==> src/rtl/fifo_write_arbiter_if.sv <==
// ----------------------------------------------------------------------------
// Module : fifo_write_arbiter_if
// Requester-side and FIFO-write-side signals of the shared write-port arbiter.
// Rev    : 1.0
// ----------------------------------------------------------------------------
`default_nettype none

interface fifo_write_arbiter_if #(
  parameter int N_REQ = 4,
  parameter int WIDTH = 8
);
  logic [N_REQ-1:0]       req_in;
  logic [N_REQ*WIDTH-1:0] data_in;
  logic                   full_in;
  logic [N_REQ-1:0]       grant_out;
  logic                   write_out;
  logic [WIDTH-1:0]       data_write_out;
  logic [N_REQ-1:0]       ack_out;

  modport master (
    input  req_in, data_in, full_in,
    output grant_out, write_out, data_write_out, ack_out
  );

  modport slave (
    output req_in, data_in, full_in,
    input  grant_out, write_out, data_write_out, ack_out
  );
endinterface

`default_nettype wire

==> src/rtl/fifo_write_arbiter.sv <==
// ----------------------------------------------------------------------------
// Module : fifo_write_arbiter
// Round-robin, burst-bounded arbiter sharing one FIFO write port among N_REQ.
// Rev    : 1.0
// ----------------------------------------------------------------------------
`default_nettype none

module fifo_write_arbiter #(
  parameter int N_REQ     = 4,
  parameter int WIDTH     = 8,
  parameter int MAX_BURST = 4
) (
  input wire logic             clk_in,
  input wire logic             nrst_in,
  fifo_write_arbiter_if.master bus
);

  localparam int PTR_W = (N_REQ > 1) ? $clog2(N_REQ) : 1;
  localparam int CNT_W = $clog2(MAX_BURST) + 1;
  localparam logic [CNT_W-1:0] C_LAST    = CNT_W'(MAX_BURST - 1);
  localparam logic [PTR_W-1:0] C_PTR_MAX = PTR_W'(N_REQ - 1);
  localparam logic [N_REQ-1:0] C_ONE     = {{(N_REQ-1){1'b0}}, 1'b1};

  typedef enum logic [0:0] {
    ST_IDLE  = 1'b0,
    ST_BURST = 1'b1
  } state_t;

  state_t           r_state, w_state_nxt;
  logic [PTR_W-1:0] r_rr_ptr, w_rr_ptr_nxt;
  logic [CNT_W-1:0] r_burst_cnt, w_burst_cnt_nxt;
  logic [N_REQ-1:0] r_grant, w_grant_nxt;
  logic [PTR_W-1:0] w_gidx;
  logic [PTR_W-1:0] w_pick;
  logic             w_found;
  logic             w_write;
  logic             w_release;
  logic [WIDTH-1:0] w_gdata;

  always_comb begin
    w_gidx  = '0;
    w_gdata = '0;
    for (int i = 0; i < N_REQ; i++) begin
      if (r_grant[i]) begin
        w_gidx  = PTR_W'(i);
        w_gdata = bus.data_in[i*WIDTH +: WIDTH];
      end
    end
  end

  // First requesting index at or after r_rr_ptr, wrapping at N_REQ.
  always_comb begin
    int idx;
    idx     = 0;
    w_found = 1'b0;
    w_pick  = '0;
    for (int i = 0; i < N_REQ; i++) begin
      idx = int'(r_rr_ptr) + i;
      if (idx >= N_REQ) idx = idx - N_REQ;
      if (!w_found && bus.req_in[PTR_W'(idx)]) begin
        w_found = 1'b1;
        w_pick  = PTR_W'(idx);
      end
    end
  end

  assign w_write            = (r_state == ST_BURST) & bus.req_in[w_gidx] & ~bus.full_in;
  assign bus.write_out      = w_write;
  assign bus.grant_out      = r_grant;
  assign bus.ack_out        = r_grant & {N_REQ{w_write}};
  assign bus.data_write_out = (r_state == ST_BURST) ? w_gdata : '0;

  always_comb begin
    w_state_nxt     = r_state;
    w_rr_ptr_nxt    = r_rr_ptr;
    w_burst_cnt_nxt = r_burst_cnt;
    w_grant_nxt     = r_grant;
    w_release       = 1'b0;
    case (r_state)
      ST_IDLE: begin
        if (w_found) begin
          w_grant_nxt     = C_ONE << w_pick;
          w_burst_cnt_nxt = '0;
          w_state_nxt     = ST_BURST;
        end
      end
      ST_BURST: begin
        // A full FIFO with the request still up is a pure stall: nothing moves.
        if (w_write) begin
          w_burst_cnt_nxt = r_burst_cnt + 1'b1;
          if (r_burst_cnt == C_LAST) w_release = 1'b1;
        end else if (!bus.req_in[w_gidx]) begin
          w_release = 1'b1;
        end
        if (w_release) begin
          w_grant_nxt  = '0;
          w_rr_ptr_nxt = (w_gidx == C_PTR_MAX) ? '0 : w_gidx + 1'b1;
          w_state_nxt  = ST_IDLE;
        end
      end
      default: w_state_nxt = ST_IDLE;
    endcase
  end

  always_ff @(posedge clk_in or negedge nrst_in) begin
    if (!nrst_in) begin
      r_state     <= ST_IDLE;
      r_rr_ptr    <= '0;
      r_burst_cnt <= '0;
      r_grant     <= '0;
    end else begin
      r_state     <= w_state_nxt;
      r_rr_ptr    <= w_rr_ptr_nxt;
      r_burst_cnt <= w_burst_cnt_nxt;
      r_grant     <= w_grant_nxt;
    end
  end

endmodule

`default_nettype wire

==> src/flat_wrapper.sv <==
// flat-port wrapper written by rule: the top's interface ports become plain ports
module fifo_write_arbiter_flat 
#(
  parameter int N_REQ     = 4,
  parameter int WIDTH     = 8,
  parameter int MAX_BURST = 4
)
  (clk_in, nrst_in, bus_req_in, bus_data_in, bus_full_in, bus_grant_out, bus_write_out, bus_data_write_out, bus_ack_out);
  fifo_write_arbiter_if #(.N_REQ(N_REQ), .WIDTH(WIDTH)) bus_i ();
  input wire logic clk_in;
  input wire logic nrst_in;
  input wire logic [$bits(bus_i.req_in)-1:0] bus_req_in;
  input wire logic [$bits(bus_i.data_in)-1:0] bus_data_in;
  input wire logic [$bits(bus_i.full_in)-1:0] bus_full_in;
  output wire logic [$bits(bus_i.grant_out)-1:0] bus_grant_out;
  output wire logic [$bits(bus_i.write_out)-1:0] bus_write_out;
  output wire logic [$bits(bus_i.data_write_out)-1:0] bus_data_write_out;
  output wire logic [$bits(bus_i.ack_out)-1:0] bus_ack_out;
  assign bus_i.req_in = bus_req_in;
  assign bus_i.data_in = bus_data_in;
  assign bus_i.full_in = bus_full_in;
  assign bus_grant_out = bus_i.grant_out;
  assign bus_write_out = bus_i.write_out;
  assign bus_data_write_out = bus_i.data_write_out;
  assign bus_ack_out = bus_i.ack_out;
  fifo_write_arbiter #(.N_REQ(N_REQ), .WIDTH(WIDTH), .MAX_BURST(MAX_BURST)) u_core (.clk_in(clk_in), .nrst_in(nrst_in), .bus(bus_i));
endmodule
==> config.mk <==
export PLATFORM = ihp-sg13g2
export DESIGN_NAME = fifo_write_arbiter_flat
export DESIGN_NICKNAME = d
export VERILOG_FILES = /design/src/rtl/fifo_write_arbiter_if.sv /design/src/rtl/fifo_write_arbiter.sv /design/src/flat_wrapper.sv
export SDC_FILE = /design/constraint.sdc
export NUM_CORES = 1
export LEC_CHECK = 0
export ABC_AREA = 1
export BUFFER_PORTS_ARGS = -buffer_cell sg13g2_buf_4
export CAP_MARGIN = 20
export CORE_AREA = 17 17 80 83
export CTS_CLUSTER_SIZE = 6
export DETAILED_ROUTE_END_ITERATION = 6
export DIE_AREA = 0 0 97 100
export PLACE_DENSITY_LB_ADDON = 0.15
export SLEW_MARGIN = 25
export SYNTH_ARGS = -nofsm -noshare
export SYNTH_HDL_FRONTEND = slang
export SYNTH_SLANG_ARGS = --single-unit
==> constraint.sdc <==
create_clock -name clk_in -period 1.6 [get_ports clk_in]
set_input_delay 0.08 -clock clk_in [delete_from_list [all_inputs] [get_ports clk_in]]
set_output_delay 0.08 -clock clk_in [all_outputs]
set_load 0.01 [all_outputs]
==> results of run 1 <==
-- critical path, delay by kind of cell (launching register included) --
family / cells / cell delay, ns
flops: 1 / 0.25
buf+inv: 3 / 0.36
simple gates: 2 / 0.30
compound gates: 2 / 0.18
-- cell type report --
cell class                      count  area share
Clock buffer                        3      0.0106
Timing Repair Buffer               61       0.330
Multi-Input combinational cell    126       0.429
Sequential cell                    10       0.190
Inverter                           19      0.0402
-- power groups by stage --
stage | sequential, mW | combinational (mW) | clock (mW)
CTS | 0.533 | 0.890 | 0.0887
global route | 0.541 | 1.01 | 0.0974
global placement | 0.537 | 0.863 | 0
detailed placement | 0.539 | 0.884 | 0
finish | 0.534 | 0.904 | 0.0870
floorplan | 0.522 | 0.600 | 0
-- cell families (layout without fill, tap and decap cells) --
group                  after synthesis  after routing  share of synthesized area
XOR/XNOR                             1              1                    0.00829
AND/OR/NAND/NOR                     93             93                      0.425
buffers and inverters               22             83                     0.0902
flip-flops                          10             10                      0.280
AO/OA/AOI/OAI                       32             32                      0.197
-- through the flow --
step	total power, mW	cells	hold slack, ns	instance area [um^2]
2_1_floorplan	1.12	158	0.177	1750
3_3_place_gp	1.40	215	0.265	2530
3_5_place_dp	1.42	215	0.267	2530
4_1_cts	1.51	218	0.0996	2560
5_1_grt	1.64	219	0.0926	2570
6_report	1.52	219	0.104	2570
-- final timing paths --
path	from	endpoint	slack [ns]
max reg2reg	u_core.bus.grant_out[3]	u_core.bus.grant_out[0]	0.33
min reg2reg	u_core.r_burst_cnt[1]	u_core.r_burst_cnt[1]	0.30
min	nrst_in	u_core.r_burst_cnt[0]	0.10
min in group clk_in	bus_req_in[2]	u_core.r_state	0.24
max	u_core.bus.grant_out[3]	bus_data_write_out[5]	0.26
max in group asynchronous	nrst_in	u_core.bus.grant_out[3]	1.24
-- per-layer routing --
metal   up-vias  GRT usage
Metal1      649          -
Metal2      543      0.177
Metal3       28      0.109
Metal4        0          0
Metal5        -          0
-- Yosys cell counts, types with 2 or more instances --
master and n:
nand2_1 45, inv_1 19, nor2_1 18, a21oi_1 15, nor2b_1 11, dfrbpq_1 10
a221oi_1 8, nand3_1 7, o21ai_1 7, nand2_2 3, nor3_1 3, a21oi_2 2
buf_8 2, nand2b_1 2, nand4_1 2
-- registers in the layout (all words and copies together), names as in the netlist --
register              count
u_core.bus.grant_out      4
u_core.r_state            1
u_core.r_burst_cnt        3
u_core.r_rr_ptr           2
-- timing repair --
| item | CTS | global route |
|---|---|---|
| endpoints found under the setup margin | 0 | 2 |
| setup buffers | 0 | 1 |
| endpoints found under the hold margin | 0 | 0 |
==> results.json, run 1 <==
{
  "status": "finished clean",
  "drt_iter0_drc": 155,
  "p_leak_nw": 94.5,
  "overflow": 0,
  "final_max_slew_viol_count": 0,
  "setup_viol": 0,
  "netlist_area_um2": 1750,
  "viasPerCell": 5.57,
  "synth_nets": 197,
  "num_io_pins": 56,
  "synth.distinct_cells": 19,
  "routed-wl-metal3_um": 2220,
  "antenna_found_initial": 0,
  "synth_ff_type": "dfrbpq_1",
  "drive_gt1_frac": 0.297,
  "fin_skew_ns": 0.00400,
  "via_count": 1220,
  "holdBufCountCts": 0,
  "nWellTaps": 0,
  "comb_power_share": 0.593,
  "p_switching_mw": 0.624,
  "max-slew-margin-rel": 0.912,
  "crit_slowest_cell": "dfrbpq_1",
  "wl_metal4_um": 130,
  "grt_pass1_vias": 1199,
  "crit_arrival_ns": 1.26,
  "clk_path_buf_depth": 2,
  "first_pass_iters": 4,
  "nets": 260,
  "path_cells": "buf_1, nor2_2, nand2_1, inv_1, a221oi_1, a21oi_1, buf_4",
  "cp_data_required_time_ns": 1.52,
  "final_common_cell": "buf_4",
  "grt_setup_unrepaired": "false",
  "ir_drop_v": 0.00634,
  "fin_setup_tns_ns": 0,
  "cts_tree": "done",
  "p_clk_frac": 0.057,
  "worst_slew_pin_slew_ns": 0.222,
  "drv_fanout": 0,
  "avgSynthCellArea_um2": 11.1,
  "r2r_cells": 9,
  "postRouteAntennaNets": 0,
  "wirelength_um": 4770,
  "cts_sinks": 10,
  "max_stage_delay_ns": 0.25,
  "power.internal_mw": 0.900,
  "hold_viol": 0,
  "drc": 0,
  "synth_area_leader_cell": "dfrbpq_1",
  "antenna_cells": 0,
  "clk_pin_slew_worst_paths_ns": 0.05,
  "maxCapViolations": 0,
  "regArea_um2": 490,
  "period_minus_slack_ns": 1.34,
  "die_w_um": 97,
  "p_per_area_nw_per_um2": 593,
  "worstSetupStartpointType": "flop",
  "wire_per_inst_um": 21.8,
  "postSynthCellCount": 158,
  "setup_ws_ns": 0.264,
  "cts_buffers": 3,
  "clk_latency_ns": 0.16,
  "seq_area_frac_synth": 0.280,
  "core_um2": 3770,
  "wl_metal2_um": 2430,
  "fill_cells": 202,
  "dieArea_um2": 9700,
  "rows": 16,
  "cts_root_buf": "buf_2",
  "die_h_um": 100,
  "p_seq_frac": 0.350,
  "period_share": 0.835,
  "grt_max_degree": 9,
  "yosysTopAreaCellShare": 0.280,
  "swShare": 0.409,
  "grt_pass1_wl_um": 7370,
  "post-dp-hpwl_um": 4230,
  "start_util": 0.464,
  "ctsResizeCount": 0,
  "netlist_top_cells_area": "dfrbpq_1 (28%), nand2_1 (19%), a21oi_1 (7.8%)",
  "gp_congestion": 0.500,
  "multi_input_area_um2": 1100,
  "end_kind": "primary output",
  "path_class": "reg -> out",
  "grtUsageTotal": 0.0692,
  "max_freq_mhz": 749,
  "hold_path_class": "in -> async",
  "final_util": 0.682,
  "yosys_warnings": 1,
  "htreeDepth": 1,
  "area_growth_pct": 46.9,
  "top_layer": "Metal4",
  "dp_slack_ns": 0.328,
  "final_cell_mix": "buf_4 (56), nand2_1 (45), inv_1 (19)",
  "ys_ff_latch": 10,
  "port_buffers": 55,
  "crit_fanout": 8
}
Note: power is estimated with default switching activity, not from simulation.
==> run 2, diff against run 1 <==
==> constraint.sdc (replaced) <==
create_clock -name clk_in -period 1.4 [get_ports clk_in]
set_input_delay 0.07 -clock clk_in [delete_from_list [all_inputs] [get_ports clk_in]]
set_output_delay 0.07 -clock clk_in [all_outputs]
set_load 0.01 [all_outputs]
==> run 2 against run 1 <==
Compared with the run above:
- sequential power increased by 15%
- core utilization rose by 0.24 points
- cell count rose by 0.46%
- register-to-register slack got worse by 0.19 ns
- critical endpoint is now u_core.bus.grant_out[1]
- largest power group unchanged
==> results.json, run 2 (synthesis results as in run 1) <==
{
  "status": "finished clean",
  "cts_buffers": 3,
  "port_buffers": 55,
  "clk_path_buf_depth": 2,
  "hold_viol": 0,
  "grt_pass1_wl_um": 7720,
  "antenna_found_initial": 0,
  "postRouteAntennaNets": 0,
  "gp_congestion": 0.482,
  "grt_max_degree": 9,
  "dieArea_um2": 9700,
  "die_h_um": 100,
  "htreeDepth": 1,
  "p_per_area_nw_per_um2": 686,
  "first_pass_iters": 4,
  "crit_fanout": 5,
  "nets": 261,
  "drv_fanout": 0,
  "grtUsageTotal": 0.0724,
  "max_freq_mhz": 795,
  "final_cell_mix": "buf_4 (56), nand2_1 (45), inv_1 (19)",
  "die_w_um": 97,
  "start_util": 0.464,
  "area_growth_pct": 47.5,
  "final_common_cell": "buf_4",
  "wirelength_um": 4980,
  "grt_setup_unrepaired": "false",
  "drt_iter0_drc": 76,
  "cts_sinks": 10,
  "drc": 0,
  "clk_latency_ns": 0.16,
  "wire_per_inst_um": 22.7,
  "holdBufCountCts": 0,
  "end_kind": "flop",
  "worst_slew_pin_slew_ns": 0.231,
  "core_um2": 3770,
  "worstSetupStartpointType": "flop",
  "cp_data_required_time_ns": 1.43,
  "viasPerCell": 5.61,
  "cts_tree": "done",
  "setup_viol": 0,
  "period_minus_slack_ns": 1.26,
  "nWellTaps": 0,
  "period_share": 0.899,
  "dp_slack_ns": 0.140,
  "multi_input_area_um2": 1100,
  "ir_drop_v": 0.00747,
  "clk_pin_slew_worst_paths_ns": 0.06,
  "hold_path_class": "in -> async",
  "fin_setup_tns_ns": 0,
  "maxCapViolations": 0,
  "overflow": 0,
  "largest_reg_flops": 4,
  "fin_skew_ns": 0.00779,
  "antenna_cells": 0,
  "max-slew-margin-rel": 0.908,
  "rows": 16,
  "fill_cells": 199,
  "p_leak_nw": 93.9,
  "cts_root_buf": "buf_2",
  "post-dp-hpwl_um": 4320,
  "setup_ws_ns": 0.141,
  "drive_gt1_frac": 0.300,
  "final_max_slew_viol_count": 0,
  "regArea_um2": 490,
  "via_count": 1235,
  "grt_pass1_vias": 1248,
  "crit_arrival_ns": 1.29,
  "path_class": "reg -> reg",
  "num_io_pins": 56
}
run 2: changes by cell type in the layout (fill, tap and decap cells not counted):
cell   previous run  this run
buf_2             3         4
run 2: critical path, stage by stage (launching register included):
cell and delay, ns:
dfrbpq_1 0.24, inv_1 0.13, nand2_1 0.07, nand2_1 0.10, inv_1 0.05, nand2_1 0.08, nor2_1 0.09, nand2_1 0.08
nand2_1 0.05, nor2_1 0.04, nor2b_1 0.09, nand2_1 0.07, o21ai_1 0.04
run 2: through the flow:
stage          hold slack (ns)   util  instances  instance area (um^2)  power, mW
2_1_floorplan            0.167      -        158                  1750       1.28
3_3_place_gp             0.256  0.671        215                  2530       1.61
3_5_place_dp             0.257  0.671        215                  2530       1.64
4_1_cts                 0.0977  0.678        218                  2560       1.75
5_1_grt                 0.0878  0.684        220                  2580       1.90
6_report                0.0982  0.684        220                  2580       1.77
run 2: layout make-up:
cell class                 count  area share
multi-input combinational    126       0.427
timing repair buffer          62       0.332
sequential                    10       0.190
inverter                      19      0.0401
clock buffer                   3      0.0105
run 2: repair_timing:
action                     CTS  global route
gates resized for setup      0             1
setup endpoints to repair    0             8
setup buffers                0             2
run 2: worst paths after layout:
| path | startpoint | endpoint | slack, ns | depth (start not counted) |
|---|---|---|---|---|
| min reg2reg | u_core.r_burst_cnt[1] | u_core.r_burst_cnt[1] | 0.31 | 2 |
| min | nrst_in | u_core.r_burst_cnt[1] | 0.1 | 1 |
| max in group asynchronous | nrst_in | u_core.r_state | 1.04 | 2 |
| max | u_core.r_rr_ptr[0] | u_core.bus.grant_out[1] | 0.14 | 12 |
| max reg2reg | u_core.r_rr_ptr[0] | u_core.bus.grant_out[1] | 0.14 | 12 |
| min in group clk_in | bus_req_in[2] | u_core.r_state | 0.25 | 5 |
run 2: where the power goes:
group	internal, mW	total (mW)	switching (mW)
Sequential	0.540	0.613	0.0731
Clock	0.0426	0.0994	0.0567
Combinational	0.451	1.06	0.606
run 2: routing by layer:
| metal | routed length (um) | global-route usage | share of wire | vias up |
|---|---|---|---|---|
| Metal3 | 2200 | 0.110 | 0.44 | 32 |
| Metal2 | 2580 | 0.185 | 0.52 | 552 |
| Metal5 | 0 | 0 | 0 | - |
| Metal1 | - | - | - | 651 |
| Metal4 | 207 | 0.00746 | 0.042 | 0 |
==> run 3, diff against run 2 <==
==> constraint.sdc (replaced) <==
create_clock -name clk_in -period 1.3 [get_ports clk_in]
set_input_delay 0.065 -clock clk_in [delete_from_list [all_inputs] [get_ports clk_in]]
set_output_delay 0.065 -clock clk_in [all_outputs]
set_load 0.01 [all_outputs]
==> run 3 against run 2 <==
Compared with the run above:
- critical path depth down 2
- sequential power grew 8.6%
- die area is the same
- critical path type unchanged
- non-clock buffer count increased by 3
- clock-buffer cell count is the same
- fmax increased by 4.1%
- largest cell class unchanged
- critical endpoint is now u_core.bus.grant_out[0]
- register-to-register slack lost 0.05 ns
==> results.json, run 3 (synthesis results as in run 1) <==
{
  "status": "finished clean",
  "dieArea_um2": 9700,
  "max_freq_mhz": 827,
  "dp_slack_ns": 0.0692,
  "dpl_cell_area_um2": 2550,
  "drt_iter0_drc": 60,
  "fill_cells": 195,
  "wirelength_um": 5030,
  "worst_slew_pin_slew_ns": 0.232,
  "fin_skew_ns": 0.00345,
  "drive_gt1_frac": 0.354,
  "overflow": 0,
  "worstSetupStartpointType": "flop",
  "viasPerCell": 5.65,
  "area_growth_pct": 50.7,
  "stdcell_area_um2": 2640,
  "clk_latency_ns": 0.16,
  "htreeDepth": 1,
  "routed-wl-metal3_um": 2290,
  "num_io_pins": 56,
  "p_leak_nw": 92.0,
  "drv_fanout": 0,
  "nWellTaps": 0,
  "cts_tree": "done",
  "regArea_um2": 497,
  "swShare": 0.418,
  "end_kind": "flop",
  "post-dp-hpwl_um": 4280,
  "p_clk_frac": 0.056,
  "wire_per_inst_um": 22.6,
  "period_share": 0.930,
  "comb_power_share": 0.605,
  "drc": 0,
  "largest_reg_flops": 4,
  "crit_arrival_ns": 1.26,
  "core_um2": 3770,
  "wl_metal4_um": 144,
  "antenna_found_initial": 0,
  "setup_ws_ns": 0.0915,
  "grt_setup_unrepaired": "true",
  "final_max_slew_viol_count": 0,
  "fin_cells": 223,
  "final_cell_mix": "buf_4 (55), nand2_1 (42), inv_1 (17), nor2_1 (17), a21oi_1 (15)",
  "p_switching_mw": 0.821,
  "hold_path_class": "in -> async",
  "gp_congestion": 0.498,
  "maxCapViolations": 0,
  "cts_sinks": 10,
  "p_seq_frac": 0.339,
  "first_pass_iters": 4,
  "cp_data_required_time_ns": 1.35,
  "die_w_um": 97,
  "clk_pin_slew_worst_paths_ns": 0.06,
  "cts_root_buf": "buf_2",
  "multi_input_area_um2": 1130,
  "port_buffers": 55,
  "start_util": 0.464,
  "power.internal_mw": 1.14,
  "antenna_cells": 0,
  "ir_drop_v": 0.00860,
  "startpoint": "u_core.r_rr_ptr[0]",
  "cts_buffers": 3,
  "holdBufCountCts": 0,
  "rr_startpoint": "u_core.r_rr_ptr[0]",
  "hold_viol": 0,
  "die_h_um": 100,
  "grt_pass1_vias": 1235,
  "postRouteAntennaNets": 0,
  "max-slew-margin-rel": 0.907,
  "via_count": 1260,
  "grtUsageTotal": 0.0740,
  "period_minus_slack_ns": 1.21,
  "path_class": "reg -> reg",
  "grt_pass1_wl_um": 7830,
  "p_per_area_nw_per_um2": 745,
  "crit_fanout": 8,
  "grt_max_degree": 9,
  "wl_metal2_um": 2600,
  "nets": 264,
  "place_inst": 217,
  "setup_viol": 0,
  "final_common_cell": "buf_4",
  "rows": 16,
  "clk_path_buf_depth": 2
}
==> run 3: cell types whose count changed in the layout (fill, tap and decap cells not counted), sizes merged <==
cell	delta
buf	+3
==> run 3: critical path, cell delays in order (launching register included) <==
cell and delay [ns]:
dfrbpq_2 0.21, buf_2 0.11, nand2_1 0.05, nand2_1 0.11, nand2_1 0.10, nand2_1 0.08
nand2_1 0.05, nand2_1 0.09, nor3_1 0.17, nand3_1 0.10, nand2_1 0.04
==> run 3: area by class of cell <==
class,instances,share of cell area
Multi-Input combinational cell,126,0.428
Timing Repair Buffer,65,0.332
Sequential cell,10,0.188
Inverter,19,0.0406
Clock buffer,3,0.0103
==> run 3: power by group through the flow <==
| stage | sequential [mW] | clock [mW] | combinational [mW] |
|---|---|---|---|
| 6_report | 0.666 | 0.110 | 1.19 |
| 5_1_grt | 0.675 | 0.127 | 1.32 |
| 4_1_cts | 0.655 | 0.112 | 1.12 |
| 3_5_place_dp | 0.661 | 0 | 1.12 |
| 3_3_place_gp | 0.658 | 0 | 1.09 |
| 2_1_floorplan | 0.642 | 0 | 0.738 |
==> run 3: repair_timing <==
action,in CTS,in global routing
endpoints found under the setup margin,4,12
gates cloned,0,0
pin swaps,0,1
setup buffers,0,3
gates resized for setup,1,13
==> run 3: layer usage <==
metal,share of wire,global-route usage
Metal5,0,0
Metal4,0.029,0
Metal3,0.45,0.114
Metal2,0.52,0.194
==> run 3: worst paths after layout <==
| path | to | slack, ns | cells past startpoint |
|---|---|---|---|
| worst max-delay path | u_core.bus.grant_out[0] | 0.09 | 10 |
| worst min-delay path | u_core.r_burst_cnt[0] | 0.08 | 1 |
| worst max register to register | u_core.bus.grant_out[0] | 0.09 | 10 |
| worst min register to register | u_core.r_burst_cnt[1] | 0.31 | 2 |
| max in group asynchronous | u_core.r_state | 0.93 | 2 |
| min in group clk_in | u_core.r_state | 0.23 | 5 |
==> run 3: through the flow <==
stage                     setup TNS, ns  power [mW]  utilization  hold WS (ns)
final                                 0        1.97        0.699        0.0806
after global routing            -0.0189        2.12        0.699        0.0630
after CTS                             0        1.89        0.682        0.0761
after detailed placement              0        1.78        0.675         0.245
after global placement                0        1.75        0.675         0.244
after floorplan                       0        1.38            -         0.162
